**src/rtl/bin2bcd_seq.sv**
```systemverilog
// Sequential binary-to-BCD converter (double dabble, one bit per clock, MSB first).
// Values above MAX_VAL are not converted; they report overflow and show a blank display.
module bin2bcd_seq #(
  parameter int unsigned MAX_VAL = 9999
) (
  input  logic        clk,
  input  logic        rst_n,
  input  logic        start,
  input  logic [13:0] bin_in,
  output logic        busy,
  output logic        done,
  output logic [15:0] bcd,
  output logic        ovf
);

  localparam int unsigned BIN_W = 14;
  localparam int unsigned BCD_W = 16;
  localparam int unsigned CNT_W = 4;
  localparam int unsigned NIB_N = BCD_W / 4;

  typedef enum logic [1:0] {
    S_IDLE = 2'd0,
    S_CONV = 2'd1,
    S_FIN  = 2'd2
  } state_t;

  state_t             r_state;
  state_t             w_state_nxt;

  logic [BIN_W-1:0]   r_shift;
  logic [BCD_W-1:0]   r_scratch;
  logic [CNT_W-1:0]   r_cnt;
  logic               r_busy;
  logic               r_done;
  logic [BCD_W-1:0]   r_bcd;
  logic               r_ovf;

  logic [BIN_W-1:0]   w_shift_nxt;
  logic [BCD_W-1:0]   w_scratch_nxt;
  logic [CNT_W-1:0]   w_cnt_nxt;
  logic               w_busy_nxt;
  logic               w_done_nxt;
  logic [BCD_W-1:0]   w_bcd_nxt;
  logic               w_ovf_nxt;

  logic               w_over;
  logic [BCD_W-1:0]   w_adj;

  // Each BCD digit that would overflow on doubling gets +3, nibble-local with no carry.
  function automatic logic [BCD_W-1:0] add3(input logic [BCD_W-1:0] s);
    logic [BCD_W-1:0] r;
    logic [3:0]       nib;
    r = s;
    for (int i = 0; i < int'(NIB_N); i++) begin
      nib = s[4*i +: 4];
      if (nib >= 4'd5) begin
        nib = nib + 4'd3;
      end
      r[4*i +: 4] = nib;
    end
    return r;
  endfunction

  assign w_over = 32'(bin_in) > MAX_VAL;
  assign w_adj  = add3(r_scratch);

  // State register.
  always_ff @(posedge clk or negedge rst_n) begin
    if (!rst_n) begin
      r_state <= S_IDLE;
    end else begin
      r_state <= w_state_nxt;
    end
  end

  // Next-state logic; a request is only honoured outside CONV.
  always_comb begin
    w_state_nxt = r_state;
    case (r_state)
      S_IDLE, S_FIN: begin
        if (start) begin
          w_state_nxt = w_over ? S_FIN : S_CONV;
        end else begin
          w_state_nxt = S_IDLE;
        end
      end
      S_CONV: begin
        if (r_cnt == CNT_W'(0)) begin
          w_state_nxt = S_FIN;
        end
      end
      default: w_state_nxt = S_IDLE;
    endcase
  end

  // Output and datapath next values; every output is registered below.
  always_comb begin
    w_shift_nxt   = r_shift;
    w_scratch_nxt = r_scratch;
    w_cnt_nxt     = r_cnt;
    w_busy_nxt    = 1'b0;
    w_done_nxt    = 1'b0;
    w_bcd_nxt     = r_bcd;
    w_ovf_nxt     = r_ovf;
    case (r_state)
      S_IDLE, S_FIN: begin
        if (start) begin
          if (w_over) begin
            w_bcd_nxt  = {BCD_W{1'b1}};
            w_ovf_nxt  = 1'b1;
            w_done_nxt = 1'b1;
          end else begin
            w_shift_nxt   = bin_in;
            w_scratch_nxt = '0;
            w_cnt_nxt     = CNT_W'(BIN_W);
            w_busy_nxt    = 1'b1;
          end
        end
      end
      S_CONV: begin
        if (r_cnt != CNT_W'(0)) begin
          w_scratch_nxt = {w_adj[BCD_W-2:0], r_shift[BIN_W-1]};
          w_shift_nxt   = {r_shift[BIN_W-2:0], 1'b0};
          w_cnt_nxt     = r_cnt - CNT_W'(1);
          w_busy_nxt    = 1'b1;
        end else begin
          w_bcd_nxt  = r_scratch;
          w_ovf_nxt  = 1'b0;
          w_done_nxt = 1'b1;
        end
      end
      default: ;
    endcase
  end

  // Datapath and output registers.
  always_ff @(posedge clk or negedge rst_n) begin
    if (!rst_n) begin
      r_shift   <= '0;
      r_scratch <= '0;
      r_cnt     <= '0;
      r_busy    <= 1'b0;
      r_done    <= 1'b0;
      r_bcd     <= '0;
      r_ovf     <= 1'b0;
    end else begin
      r_shift   <= w_shift_nxt;
      r_scratch <= w_scratch_nxt;
      r_cnt     <= w_cnt_nxt;
      r_busy    <= w_busy_nxt;
      r_done    <= w_done_nxt;
      r_bcd     <= w_bcd_nxt;
      r_ovf     <= w_ovf_nxt;
    end
  end

  assign busy = r_busy;
  assign done = r_done;
  assign bcd  = r_bcd;
  assign ovf  = r_ovf;

endmodule
```
**config.mk**
```make
export PLATFORM = asap7
export DESIGN_NAME = bin2bcd_seq
export DESIGN_NICKNAME = d
export VERILOG_FILES = /design/src/rtl/bin2bcd_seq.sv
export SDC_FILE = /design/constraint.sdc
export NUM_CORES = 1
export LEC_CHECK = 0
export CAP_MARGIN = 10
export CELL_PAD_IN_SITES_DETAIL_PLACEMENT = 1
export CELL_PAD_IN_SITES_GLOBAL_PLACEMENT = 1
export CORE_MARGIN = 1
export CORE_UTILIZATION = 40
export CORNER = TC
export CTS_CLUSTER_DIAMETER = 30
export DETAILED_ROUTE_END_ITERATION = 10
export DONT_BUFFER_PORTS = 1
export PLACE_DENSITY_LB_ADDON = 0.25
export SLEW_MARGIN = 0
export SYNTH_ARGS = -nofsm -noshare
export SYNTH_HDL_FRONTEND = slang
export SYNTH_SLANG_ARGS = --single-unit
```
**constraint.sdc**
```tcl
# times in ps, capacitances in fF
create_clock -name clk -period 280 [get_ports clk]
set_input_delay 14 -clock clk [delete_from_list [all_inputs] [get_ports clk]]
set_output_delay 14 -clock clk [all_outputs]
set_load 2 [all_outputs]
```
======== Word-level counts from Yosys, hierarchy flattened ========
Cells that the tools add are included.
cells by class
  add/sub/neg operators ................... 5
  multiply operators ...................... 0
  div/mod/pow operators ................... 0
  order comparisons ....................... 5
  equal/unequal tests ..................... 8
  shift operators ......................... 0
  muxes and demuxes ....................... 36
  bitwise gates (word level) .............. 0
  reduce and logical (&&, ||, !) cells .... 7
operator list
  kind                                                               number
  two-way mux 16 bit                                                 6
  case mux 16 bit (2 select lines)                                   2
  two-way mux 14 bit                                                 3
  case mux 14 bit (2 select lines)                                   1
  two-way mux 4 bit                                                  6
  greater-or-equal comparator 4 x 3 -> 1 bit, second input constant  4
  > comparator 14 bit, second input constant                         1
  adder 4 x 2 -> 4 bit, second input constant                        3
  != test 2 bit, second input constant                               6
  two-way mux 1 bit                                                  9
  case mux 4 bit (2 select lines)                                    1
  AND reduction 4 bit                                                2
  two-way mux 2 bit                                                  3
  case mux 1 bit (2 select lines)                                    3
  zero test 4 bit                                                    1
  case mux 2 bit (2 select lines)                                    1
  nonzero test 4 bit                                                 1
  subtractor 4 x 1 -> 4 bit, second input constant                   1
  adder 3 x 2 -> 3 bit, second input constant                        1
  two-way mux 3 bit                                                  1
  == test 2 x 1 -> 1 bit, second input constant                      1
  == test 2 bit, second input constant                               1
  zero test 2 bit                                                    1
  nonzero test 2 bit                                                 1
  OR reduction 2 bit                                                 1
storage, ports and cells
  register bits ........................... 55
  bits in latches ......................... 0
  RAM bits ................................ 0
  bits in read-only memories .............. 0
  bits of input ports ..................... 17
  output and inout bits ................... 19
  word-level logic and storage cells ...... 69
  memories kept ........................... 0

======== Logic depth before layout (Yosys ltp) ========
Gate-level depths: netlist (run 1).
  depth after elaboration ................. 4
  mapped depth ............................ 7

======== Worst setup path after synthesis (run 1) ========
Ideal clock, no wire load.
  path kind ............................... register to register
  from .................................... register r_cnt[0]
  to ...................................... register r_bcd[10], in the netlist bcd[10]
  library setup time ...................... 23.5 ps
  arrival time ............................ 258.3 ps
  data required time ...................... 256.5 ps
  path slack .............................. -1.8 ps
  cell stages (with the launch flop) ...... 8
  path buffers ............................ 3
  period minus slack after synthesis ...... 281.8 ps
  path through ............................ DFFASRHQNx1 -> AND4x1 -> BUFx6f -> AND3x1 -> BUFx6f -> AOI21x1 -> BUFx6f -> AOI21x1
on the way
  longest elaborated chain between the ends .. 3
ends and longest elaborated chain
  item                                  line  source
  start, declared                       32    logic [CNT_W-1:0] r_cnt;
  start signal, assigned                149   r_cnt <= w_cnt_nxt;
  nonzero test 4 bit                    121   if (r_cnt != CNT_W'(0)) begin
  != test 2 bit (no source line)        -
  AND reduction 4 bit (no source line)  -
  end signal, assigned                  152   r_bcd <= w_bcd_nxt;
  end, declared                         35    logic [BCD_W-1:0] r_bcd;
No other way between the ends.
A chain may end at the register's enable or synchronous reset.

======== Worst setup path in the final report (run 1) ========
  from .................................... register r_state[0]
  to ...................................... register r_shift[2]
on the way
  longest elaborated chain between the ends .. 4
  elaborated cells on any way between the ends .. 10
ends and longest elaborated chain
  item                                                                  line  source
  start, declared                                                       27    state_t r_state;
  start signal, assigned                                                72    r_state <= w_state_nxt;
  == test 2 bit or zero test 2 bit (tied branches)                      105   case (r_state)
  OR reduction 2 bit                                                    105
  != test 2 bit (no source line) or nonzero test 2 bit (tied branches)  -
  AND reduction 4 bit (no source line)                                  -
  end signal, assigned                                                  147   r_shift <= w_shift_nxt;
  end, declared                                                         30    logic [BIN_W-1:0] r_shift;
Parallel ways exist; a longest one is shown, timed or not.

==> impl_metrics.py, run 1 <==
metrics = {
    "sta": {
        "fin_ws_ps": 8.89,
        "worst_pin_slew_ps": 237,
        "max_clock_freq_ghz": 3.69,
        "relSlewSlack_pct": 25.8,
        "finalHoldViolCount": 0,
        "setup-tns-final_ps": 0,
        "post-route-min-period_ps": 271,
        "skew_ps": 4.68,
        "rsz0062_at_grt": "no",
        "final_max_slew_viol_count": 0,
        "setup_viol": 0,
        "fin_hold_ws_ps": 2.75,
        "period_share_pct": 96.8,
    },
    "pwr": {
        "ir_drop_mv": 7.65,
        "power_density_mw_per_mm2": 21100,
        "leakage_uw": 0.0369,
        "finalPower_uw": 1130,
    },
    "setup_path": {
        "r2r_slack_ps": 9,
        "crit_path_start": "r_state[0]",
        "cp-end-kind": "flip-flop",
        "rr_endpoint": "r_shift[2]",
        "crit_chain": "INVx1 > AND2x2 > OA21x2 > BUFx2 > OAI21x1",
        "critical_path_class": "flip-flop to flip-flop",
        "critPathLaunchType": "flip-flop",
        "reg2reg_depth": 5,
        "endpoint": "r_shift[2]",
        "critPathRequiredTime_ps": 322,
        "critical-path-slowest-cell": "DFFASRHQNx1",
        "reg2reg_from": "r_state[0]",
        "cp.arrival_ps": 313,
        "worst-path-max-fanout": 24,
        "max_stage_delay_ps": 80,
    },
    "finish": {
        "syn2layout_area_growth_pct": 18.0,
        "fillCellCount": 756,
        "finish.utilization_pct": 48.0,
        "diodes": 0,
        "num-nets-final": 436,
        "post_route_cells_drive_above_1_share_pct": 24.0,
    },
    "route": {
        "drcViolationCount": 0,
        "wire_per_inst_um": 1.93,
        "via_per_inst": 6.72,
        "num_vias": 3346,
        "firstDrtPassIters": 4,
        "drt-total-wl_um": 959,
        "drt_iter0_drc": 53,
        "ant_nets": 0,
    },
    "clocking": {
        "cts-resized-gates": 0,
        "cts_buffers": 5,
        "numClockSinks": 55,
        "cts_hold_buf": 39,
        "cts_tree": "done",
        "root_buffer": "BUFx4",
        "cts_buffer_depth": 2,
        "cts_setup_buffers": 0,
        "clkTransAtPathRegs_ps": 31,
        "htree_levels": 2,
        "clk_latency_ps": 60,
    },
    "placed_design": {
        "io_buffers": 0,
        "hpwlAfterDp_um": 638,
        "place_ws_ps": 20.0,
        "place_congestion": 0.513,
    },
    "floorplan": {
        "io_pins": 36,
        "fp.dieW_um": 12.7,
        "die_area_um2": 160,
        "fp.coreArea_um2": 112,
        "rows": 39,
        "start_util_pct": 40.6,
        "die_h_um": 12.7,
    },
    "synthesis": {
        "synth.area.top_cells": "DFFASRHQNx1 (46%), AND4x1 (5.8%), INVx1 (5.5%)",
        "synth.top_cell.area_share_pct": 45.8,
        "synth_warnings": 1,
        "ys_ff_latch": 55,
        "syn_inst": 323,
        "postSynthAreaPerCell_um2": 0.141,
        "yosysTopAreaCell": "DFFASRHQNx1",
        "synth_area_um2": 45.5,
        "ys_seq_area_share_pct": 45.8,
        "synth_cell_types": 29,
    },
    "grt": {
        "grt_pass1_wl_um": 1590,
        "grt_start_max_net_pins": 56,
        "groute.usage.overall_pct": 7.44,
        "grt_pass1_vias": 3295,
        "grt-ovfl-total": 0,
    },
    "job": {
        "drv_cap": 0,
    },
    "hold_path": {
        "hold_class": "primary input to asynchronous set/reset pin",
    },
    "status": {
        "outcome": "finished clean",
    },
}
-- cell usage after synthesis, drive strengths merged --
master	n
AND3	4
NOR2	5
OA21	18
OAI21	15
NOR3	1
DFFASRHQN	55
AND5	4
OR5	1
BUF	23
AO21	21
AND2	3
AO22	4
OR4	2
XNOR2	3
TIEHI	1
AOI221	5
AOI21	19
INV	59
OA31	4
OR2	5
AND4	26
AO32	6
AO221	5
OR3	28
NAND2	6
-- routing by layer --
metal	GRT usage (%)	vias to the layer above	wire length, um
M7	0	-	0
M6	0	0	0
M5	1.80	0	20
M4	2.01	27	63
M3	15.9	136	500
M2	16.5	1920	375
M1	-	1263	-
-- cells by family after synthesis --
| kind of cell | Yosys count | synth area share [%] |
|---|---|---|
| xor+xnor | 3 | 1.06 |
| simple gates | 85 | 17.8 |
| buf+inv | 82 | 9.96 |
| compound gates | 97 | 25.2 |
| flops | 55 | 45.8 |
| other cells | 1 | 0.0961 |
-- worst min-delay path by stage --
stage               startpoint           to  slack, ps  depth (start not counted)
finish                   rst_n      bcd[15]          3                          1
global route        bin_in[10]  r_shift[10]          1                          5
CTS                 bin_in[10]  r_shift[10]        0.1                          5
detailed placement       rst_n         done         -6                          0
global placement         rst_n         done         -6                          0
floorplan                rst_n       bcd[0]         -7                          0
-- flip-flops by register name (all words and copies together), names as in the netlist --
signal	cells
busy	1
ovf	1
r_shift	14
r_state	2
r_scratch	16
r_cnt	4
bcd	16
done	1
-- worst max-delay path: cells and delay by family, from the launching register on --
family | cells | cell delay [ps]
DFF | 1 | 80
and+or+nand+nor | 1 | 62
buffers and inverters | 2 | 57
AOI/OAI and AO/OA | 2 | 51
-- where the power goes --
group	internal [uW]	switching [uW]	leakage (uW)
Combinational	266	303	0.0262
Sequential	349	91.1	0.00959
Clock	52.8	72.0	0.00107
Total	668	466	0.0369
-- layout by cell type (no fill, tap or decap) --
| master | n |
|---|---|
| INVx1 | 57 |
| DFFASRHQNx1 | 55 |
| TIEHIx1 | 55 |
| BUFx2 | 40 |
| OR3x1 | 28 |
| AND4x1 | 26 |
| AO21x1 | 21 |
| AOI21x1 | 19 |
| OA21x2 | 18 |
| BUFx3 | 17 |
| OAI21x1 | 15 |
| NAND2x1 | 6 |
| AO32x1 | 6 |
| OR2x2 | 5 |
| AO221x1 | 5 |
| AOI221x1 | 5 |
| NOR2x1 | 5 |
| BUFx4 | 5 |
| AND3x1 | 4 |
| AO22x1 | 4 |
| OA31x2 | 4 |
| AND5x1 | 4 |
| XNOR2x2 | 3 |
| OR4x1 | 2 |
| INVx2 | 2 |
| AND2x2 | 2 |
| BUFx6f | 2 |
| AND2x4 | 1 |
| NOR3x1 | 1 |
| OR5x1 | 1 |
| BUFx10 | 1 |
| INVx4 | 1 |
-- stage by stage --
| stage | cells | area (um2) |
|---|---|---|
| 3_5_place_dp | 451 | 50.0 |
| 2_1_floorplan | 377 | 47.9 |
| 4_1_cts | 498 | 53.7 |
| 5_1_grt | 498 | 53.7 |
| 6_report | 498 | 53.7 |
| 3_3_place_gp | 451 | 50.0 |
-- area by class of cell --
class                   count  area, um2  area share [%]
flip-flops and latches     55       20.8            38.8
multi-input cells         185       20.1            37.4
repair buffers             58       4.62            8.60
inverters                  59       2.61            4.86
tie cells                  55       2.41            4.48
well taps                  78       2.27            4.23
clock buffers               7      0.787            1.47
clock inverters             1     0.0875           0.163
Note: power is estimated with default switching activity, not from simulation.
==> run 2, diff against run 1 <==
--- a/config.mk
+++ b/config.mk
@@ -11,6 +11,7 @@
 export CORE_MARGIN = 1
 export CORE_UTILIZATION = 40
 export CORNER = TC
+export CTS_BUF_LIST = BUFx4_ASAP7_75t_R
 export CTS_CLUSTER_DIAMETER = 30
 export DETAILED_ROUTE_END_ITERATION = 10
 export DONT_BUFFER_PORTS = 1
==> impl_metrics.py, run 2 (synthesis gave the netlist of run 1 again) <==
metrics = {
    "status": {
        "outcome": "finished clean",
    },
    "finish": {
        "post_route_cells_drive_above_1_share_pct": 24.0,
        "layout_common_cells": "INVx1 (57), DFFASRHQNx1 (55), TIEHIx1 (55), BUFx2 (39), OR3x1 (28)",
        "final_common_cell": "INVx1",
        "finish.utilization_pct": 47.9,
        "fillCellCount": 755,
        "num-nets-final": 436,
        "syn2layout_area_growth_pct": 17.8,
        "diodes": 0,
    },
    "clocking": {
        "htree_levels": 2,
        "root_buffer": "BUFx4",
        "clk_latency_ps": 59,
        "cts_tree": "done",
        "clkTransAtPathRegs_ps": 31,
        "cts_buffer_depth": 2,
        "cts_buffers": 5,
        "cts_hold_buf": 39,
        "cts-resized-gates": 0,
        "numClockSinks": 55,
        "cts_setup_buffers": 0,
    },
    "route": {
        "wl_m2_um": 378,
        "firstDrtPassIters": 4,
        "drt-total-wl_um": 961,
        "wl_m4_um": 61,
        "drcViolationCount": 0,
        "wire_per_inst_um": 1.93,
        "drt_iter0_drc": 62,
        "ant_nets": 0,
        "m3_length_um": 501,
        "num_vias": 3344,
        "via_per_inst": 6.71,
    },
    "setup_path": {
        "critical-path-slowest-cell": "DFFASRHQNx1",
        "critPathLaunchType": "flip-flop",
        "critPathRequiredTime_ps": 321,
        "path_buf_inv": 2,
        "endpoint": "r_shift[2]",
        "worst-path-max-fanout": 24,
        "rr_endpoint": "r_shift[2]",
        "critical_path_class": "flip-flop to flip-flop",
        "r2r_slack_ps": 10,
        "crit_path_start": "r_state[0]",
        "cp_top_family": "flip-flops",
        "cp-end-kind": "flip-flop",
        "reg2reg_depth": 5,
        "crit_chain": "INVx1 > AND2x2 > OA21x2 > BUFx2 > OAI21x1",
        "cp.arrival_ps": 311,
        "worst-path-stages": 5,
        "reg2reg_from": "r_state[0]",
        "max_stage_delay_ps": 80,
    },
    "pwr": {
        "ir_drop_mv": 7.92,
        "leakage_uw": 0.0367,
        "power_density_mw_per_mm2": 21000,
    },
    "sta": {
        "fin_hold_ws_ps": 2.78,
        "final_max_slew_viol_count": 0,
        "setup-tns-final_ps": 0,
        "worst_pin_slew_ps": 236,
        "rsz0062_at_grt": "no",
        "finalHoldViolCount": 0,
        "period_share_pct": 96.3,
        "post-route-min-period_ps": 270,
        "relSlewSlack_pct": 26.2,
        "max_clock_freq_ghz": 3.71,
        "setup_viol": 0,
        "skew_ps": 4.23,
    },
    "job": {
        "drv_cap": 0,
    },
    "grt": {
        "groute.usage.overall_pct": 7.40,
        "grt-ovfl-total": 0,
        "grt_pass1_vias": 3289,
        "grt_start_max_net_pins": 56,
        "grt_pass1_wl_um": 1580,
    },
    "floorplan": {
        "die_h_um": 12.7,
        "fp.coreArea_um2": 112,
        "fp.dieW_um": 12.7,
        "io_pins": 36,
        "die_area_um2": 160,
        "start_util_pct": 40.6,
        "rows": 39,
    },
    "placed_design": {
        "hpwlAfterDp_um": 638,
        "place_congestion": 0.513,
        "io_buffers": 0,
    },
    "hold_path": {
        "hold_class": "primary input to asynchronous set/reset pin",
    },
}
==> run 2: cell count changes in the layout (fill, tap and decap cells not counted) <==
cell    previous run  this run
INVx2              2         3
BUFx2             40        39
BUFx10             1         0
BUFx4              5         6
==> run 2: area by class of cell <==
cell class | count | area [um2] | area share, %
sequential | 55 | 20.8 | 38.9
timing repair buffer | 58 | 4.62 | 8.62
tie | 55 | 2.41 | 4.49
clock buffer | 6 | 0.612 | 1.14
multi-input combinational | 185 | 20.1 | 37.5
inverter | 59 | 2.61 | 4.87
clock inverter | 2 | 0.146 | 0.272
tap | 78 | 2.27 | 4.24
==> run 2: metrics by stage <==
step           setup WS (ps)  std cells  power [uW]  instance area [um2]
5_1_grt                 1.52        498        1170                 53.6
4_1_cts                 10.9        498        1130                 53.6
3_5_place_dp            20.0        451         989                 50.0
3_3_place_gp            24.3        451         979                 50.0
6_report                10.2        498        1120                 53.6
2_1_floorplan          -1.59        377         911                 47.9
==> run 2: worst min path at each step <==
| stage | startpoint | end | slack [ps] | depth (start not counted) |
|---|---|---|---|---|
| 2_1_floorplan | rst_n | bcd[0] | -7 | 0 |
| 3_3_place_gp | rst_n | done | -6 | 0 |
| 3_5_place_dp | rst_n | done | -6 | 0 |
| 4_1_cts | bin_in[10] | r_shift[10] | 0.6 | 5 |
| 5_1_grt | bin_in[10] | r_shift[10] | 2 | 5 |
| 6_report | rst_n | r_scratch[9] | 3 | 1 |
==> run 2: routing by layer <==
| layer | vias up | global-route usage [%] | share of wire (%) |
|---|---|---|---|
| M7 | - | 0 | 0 |
| M6 | 0 | 0 | 0 |
| M5 | 0 | 1.57 | 2.0 |
| M4 | 26 | 2.01 | 6.3 |
| M3 | 134 | 15.8 | 52 |
| M2 | 1921 | 16.6 | 39 |
| M1 | 1263 | - | - |
==> run 2: power by group <==
| part | switching (uW) | internal [uW] | leakage (uW) |
|---|---|---|---|
| logic | 303 | 266 | 0.0262 |
| clock network | 72.3 | 41.6 | 0.000870 |
| registers | 91.1 | 349 | 0.00959 |
==> run 3, diff against run 2 <==
--- a/config.mk
+++ b/config.mk
@@ -5,11 +5,12 @@
 export SDC_FILE = /design/constraint.sdc
 export NUM_CORES = 1
 export LEC_CHECK = 0
+export ABC_AREA = 1
 export CAP_MARGIN = 10
 export CELL_PAD_IN_SITES_DETAIL_PLACEMENT = 1
 export CELL_PAD_IN_SITES_GLOBAL_PLACEMENT = 1
 export CORE_MARGIN = 1
-export CORE_UTILIZATION = 40
+export CORE_UTILIZATION = 47
 export CORNER = TC
 export CTS_BUF_LIST = BUFx4_ASAP7_75t_R
 export CTS_CLUSTER_DIAMETER = 30
==> impl_metrics.py, run 3 <==
metrics = {
    "status": {
        "outcome": "finished, violations left",
        "violations": "negative hold slack",
    },
    "synthesis": {
        "synth_fa_ha_area_share_pct": 0,
        "postSynthAreaPerCell_um2": 0.136,
        "synth_compound_area_share_pct": 20.6,
        "synth_cell_types": 22,
        "synth_warnings": 1,
        "synth.area.top_cells": "DFFASRHQNx1 (40%), NAND3x1 (9.6%), OAI21x1 (9.2%)",
        "synth-xor-area-share_pct": 0.925,
        "synth_common_cells": "INVx1 (60), DFFASRHQNx1 (55), NAND2x1 (49)",
        "ys_seq_area_share_pct": 40.1,
        "syn_inst": 381,
        "async_reset_ff_share_pct": 100,
        "yosysMostFrequentCell": "INVx1",
        "yosysTopAreaCell": "DFFASRHQNx1",
        "ys_ff_latch": 55,
        "synth_area_um2": 52.0,
        "yosys.area_share.simple_pct": 28.3,
        "synth.top_cell.area_share_pct": 40.1,
        "ys.flop_type": "DFFASRHQNx1",
        "synth_comb_area_leader": "simple AND/OR/NAND/NOR gates",
    },
    "setup_path": {
        "cp-end-kind": "flip-flop",
        "r2r_slack_ps": 14,
        "max_stage_delay_ps": 70,
        "worst-path-max-fanout": 48,
        "critical_path_class": "flip-flop to flip-flop",
        "critPathRequiredTime_ps": 323,
        "crit_chain": "NAND2x1 > NOR2x1 > AO21x2 > BUFx10 > AND3x1 > AOI21x1",
        "critPathLaunchType": "flip-flop",
        "reg2reg_depth": 6,
        "cp.arrival_ps": 309,
        "rr_endpoint": "bcd[15]",
        "reg2reg_from": "r_cnt[0]",
        "critical-path-slowest-cell": "DFFASRHQNx1",
    },
    "finish": {
        "num-nets-final": 493,
        "syn2layout_area_growth_pct": 14.9,
        "final_common_cell": "INVx1",
        "layout.cell_area.non_filler_um2": 59.7,
        "layout_common_cells": "INVx1 (60), DFFASRHQNx1 (55), TIEHIx1 (55), NAND2x1 (49)",
        "instances_no_fill": 553,
        "post_route_cells_drive_above_1_share_pct": 17.2,
        "diodes": 0,
    },
    "floorplan": {
        "die_h_um": 12.5,
        "fp.coreArea_um2": 107,
        "fp.dieW_um": 12.5,
        "io_pins": 36,
        "rows": 38,
        "die_area_um2": 157,
        "start_util_pct": 48.4,
    },
    "clocking": {
        "htree_levels": 2,
        "clk_latency_ps": 61,
        "cts_buffers": 5,
        "clkTransAtPathRegs_ps": 32,
        "cts_tree": "done",
        "numClockSinks": 55,
        "cts_buffer_depth": 2,
        "root_buffer": "BUFx4",
    },
    "sta": {
        "worst_pin_slew_ps": 260,
        "final_max_slew_viol_count": 0,
        "setup_viol": 0,
        "relSlewSlack_pct": 18.9,
        "finalHoldViolCount": 3,
        "skew_ps": 4.76,
        "fin_hold_ws_ps": -6.29,
        "period_share_pct": 95.1,
        "max_clock_freq_ghz": 3.76,
        "rsz0062_at_grt": "no",
        "post-route-min-period_ps": 266,
    },
    "route": {
        "via_per_inst": 6.31,
        "num_vias": 3487,
        "drt-total-wl_um": 1000,
        "wire_per_inst_um": 1.81,
        "firstDrtPassIters": 3,
        "ant_nets": 0,
        "drcViolationCount": 0,
        "drt_iter0_drc": 79,
    },
    "pwr": {
        "p_int_uw": 626,
        "clock_power_share_pct": 9.7,
        "power_density_mw_per_mm2": 20300,
        "p_sw_uw": 589,
        "ir_drop_mv": 5.79,
        "finalPower_uw": 1220,
        "leakage_uw": 0.0398,
        "pwr-share-seq_pct": 30.0,
        "p_comb_share_pct": 60.4,
        "swShare_pct": 48.5,
    },
    "grt": {
        "grt-ovfl-total": 0,
        "grt_pass1_vias": 3611,
        "grt_start_max_net_pins": 56,
        "groute.usage.overall_pct": 8.30,
        "grt_pass1_wl_um": 1670,
    },
    "job": {
        "drv_cap": 0,
    },
    "placed_design": {
        "dpl.cell_count": 503,
        "io_buffers": 0,
        "hpwlAfterDp_um": 651,
        "place_congestion": 0.507,
        "place_area_um2": 55.8,
    },
    "hold_path": {
        "hold_class": "primary input to asynchronous set/reset pin",
    },
}
==> run 3: critical path: cells and delay by family (launching register included) <==
family | cells | cell delay, ps
buffers and inverters | 1 | 41
flip-flops | 1 | 70
AO/OA/AOI/OAI | 2 | 47
AND/OR/NAND/NOR | 3 | 83
==> run 3: logic make-up (layout without fill, tap and decap cells) <==
kind of cell              count (synthesis)  after routing
and+or+nand+nor                         139            139
DFF                                      55             55
AOI/OAI and AO/OA                        97             97
xor gates and xnor gates                  3              3
buffers and inverters                    86            128
other                                     1             55
==> run 3: repair_timing <==
item / CTS / global route
hold endpoints to repair: 73 / 0
setup buffers: 1 / 0
hold buffers: 41 / 0
setup endpoints to repair: 15 / 8
resized for setup: 1 / 3
pin swaps: 0 / 0
==> run 3: layout make-up <==
type	count	area (um2)
Sequential cell	55	20.8
Clock buffer	5	0.510
Multi-Input combinational cell	239	25.9
Fill cell	790	47.7
Clock inverter	3	0.233
Inverter	63	2.83
Tie cell	55	2.41
Tap cell	76	2.22
Timing Repair Buffer	57	4.83
==> run 3: through the flow <==
step	TNS (ps)	utilization (%)	setup slack (ps)
floorplan	0	-	20.4
global placement	0	52.0	8.45
detailed placement	-1.88	52.0	-0.957
CTS	0	55.5	6.45
global route	0	55.6	5.80
finish	0	55.6	13.8
==> run 3: worst max-delay path by stage <==
stage | from | end | cells past startpoint
2_1_floorplan | r_cnt[0] | bcd[7] | 7
3_3_place_gp | r_cnt[1] | bcd[13] | 6
3_5_place_dp | r_cnt[1] | bcd[5] | 6
4_1_cts | r_cnt[0] | bcd[12] | 6
5_1_grt | r_state[0] | r_shift[1] | 9
6_report | r_cnt[0] | bcd[15] | 6
==> run 3: power by group through the flow <==
stage / sequential (uW) / clock (uW) / combinational, uW
final: 364 / 117 / 734
after CTS: 365 / 118 / 732
after detailed placement: 373 / 0 / 681
after floorplan: 368 / 0 / 647
after global placement: 370 / 0 / 672
after global routing: 370 / 125 / 773
==> run 3: per-layer routing <==
layer	track usage [%]	wire length, um
M7	0	0
M6	0	0
M5	1.80	21
M4	2.19	59
M3	19.1	548
M2	17.0	371
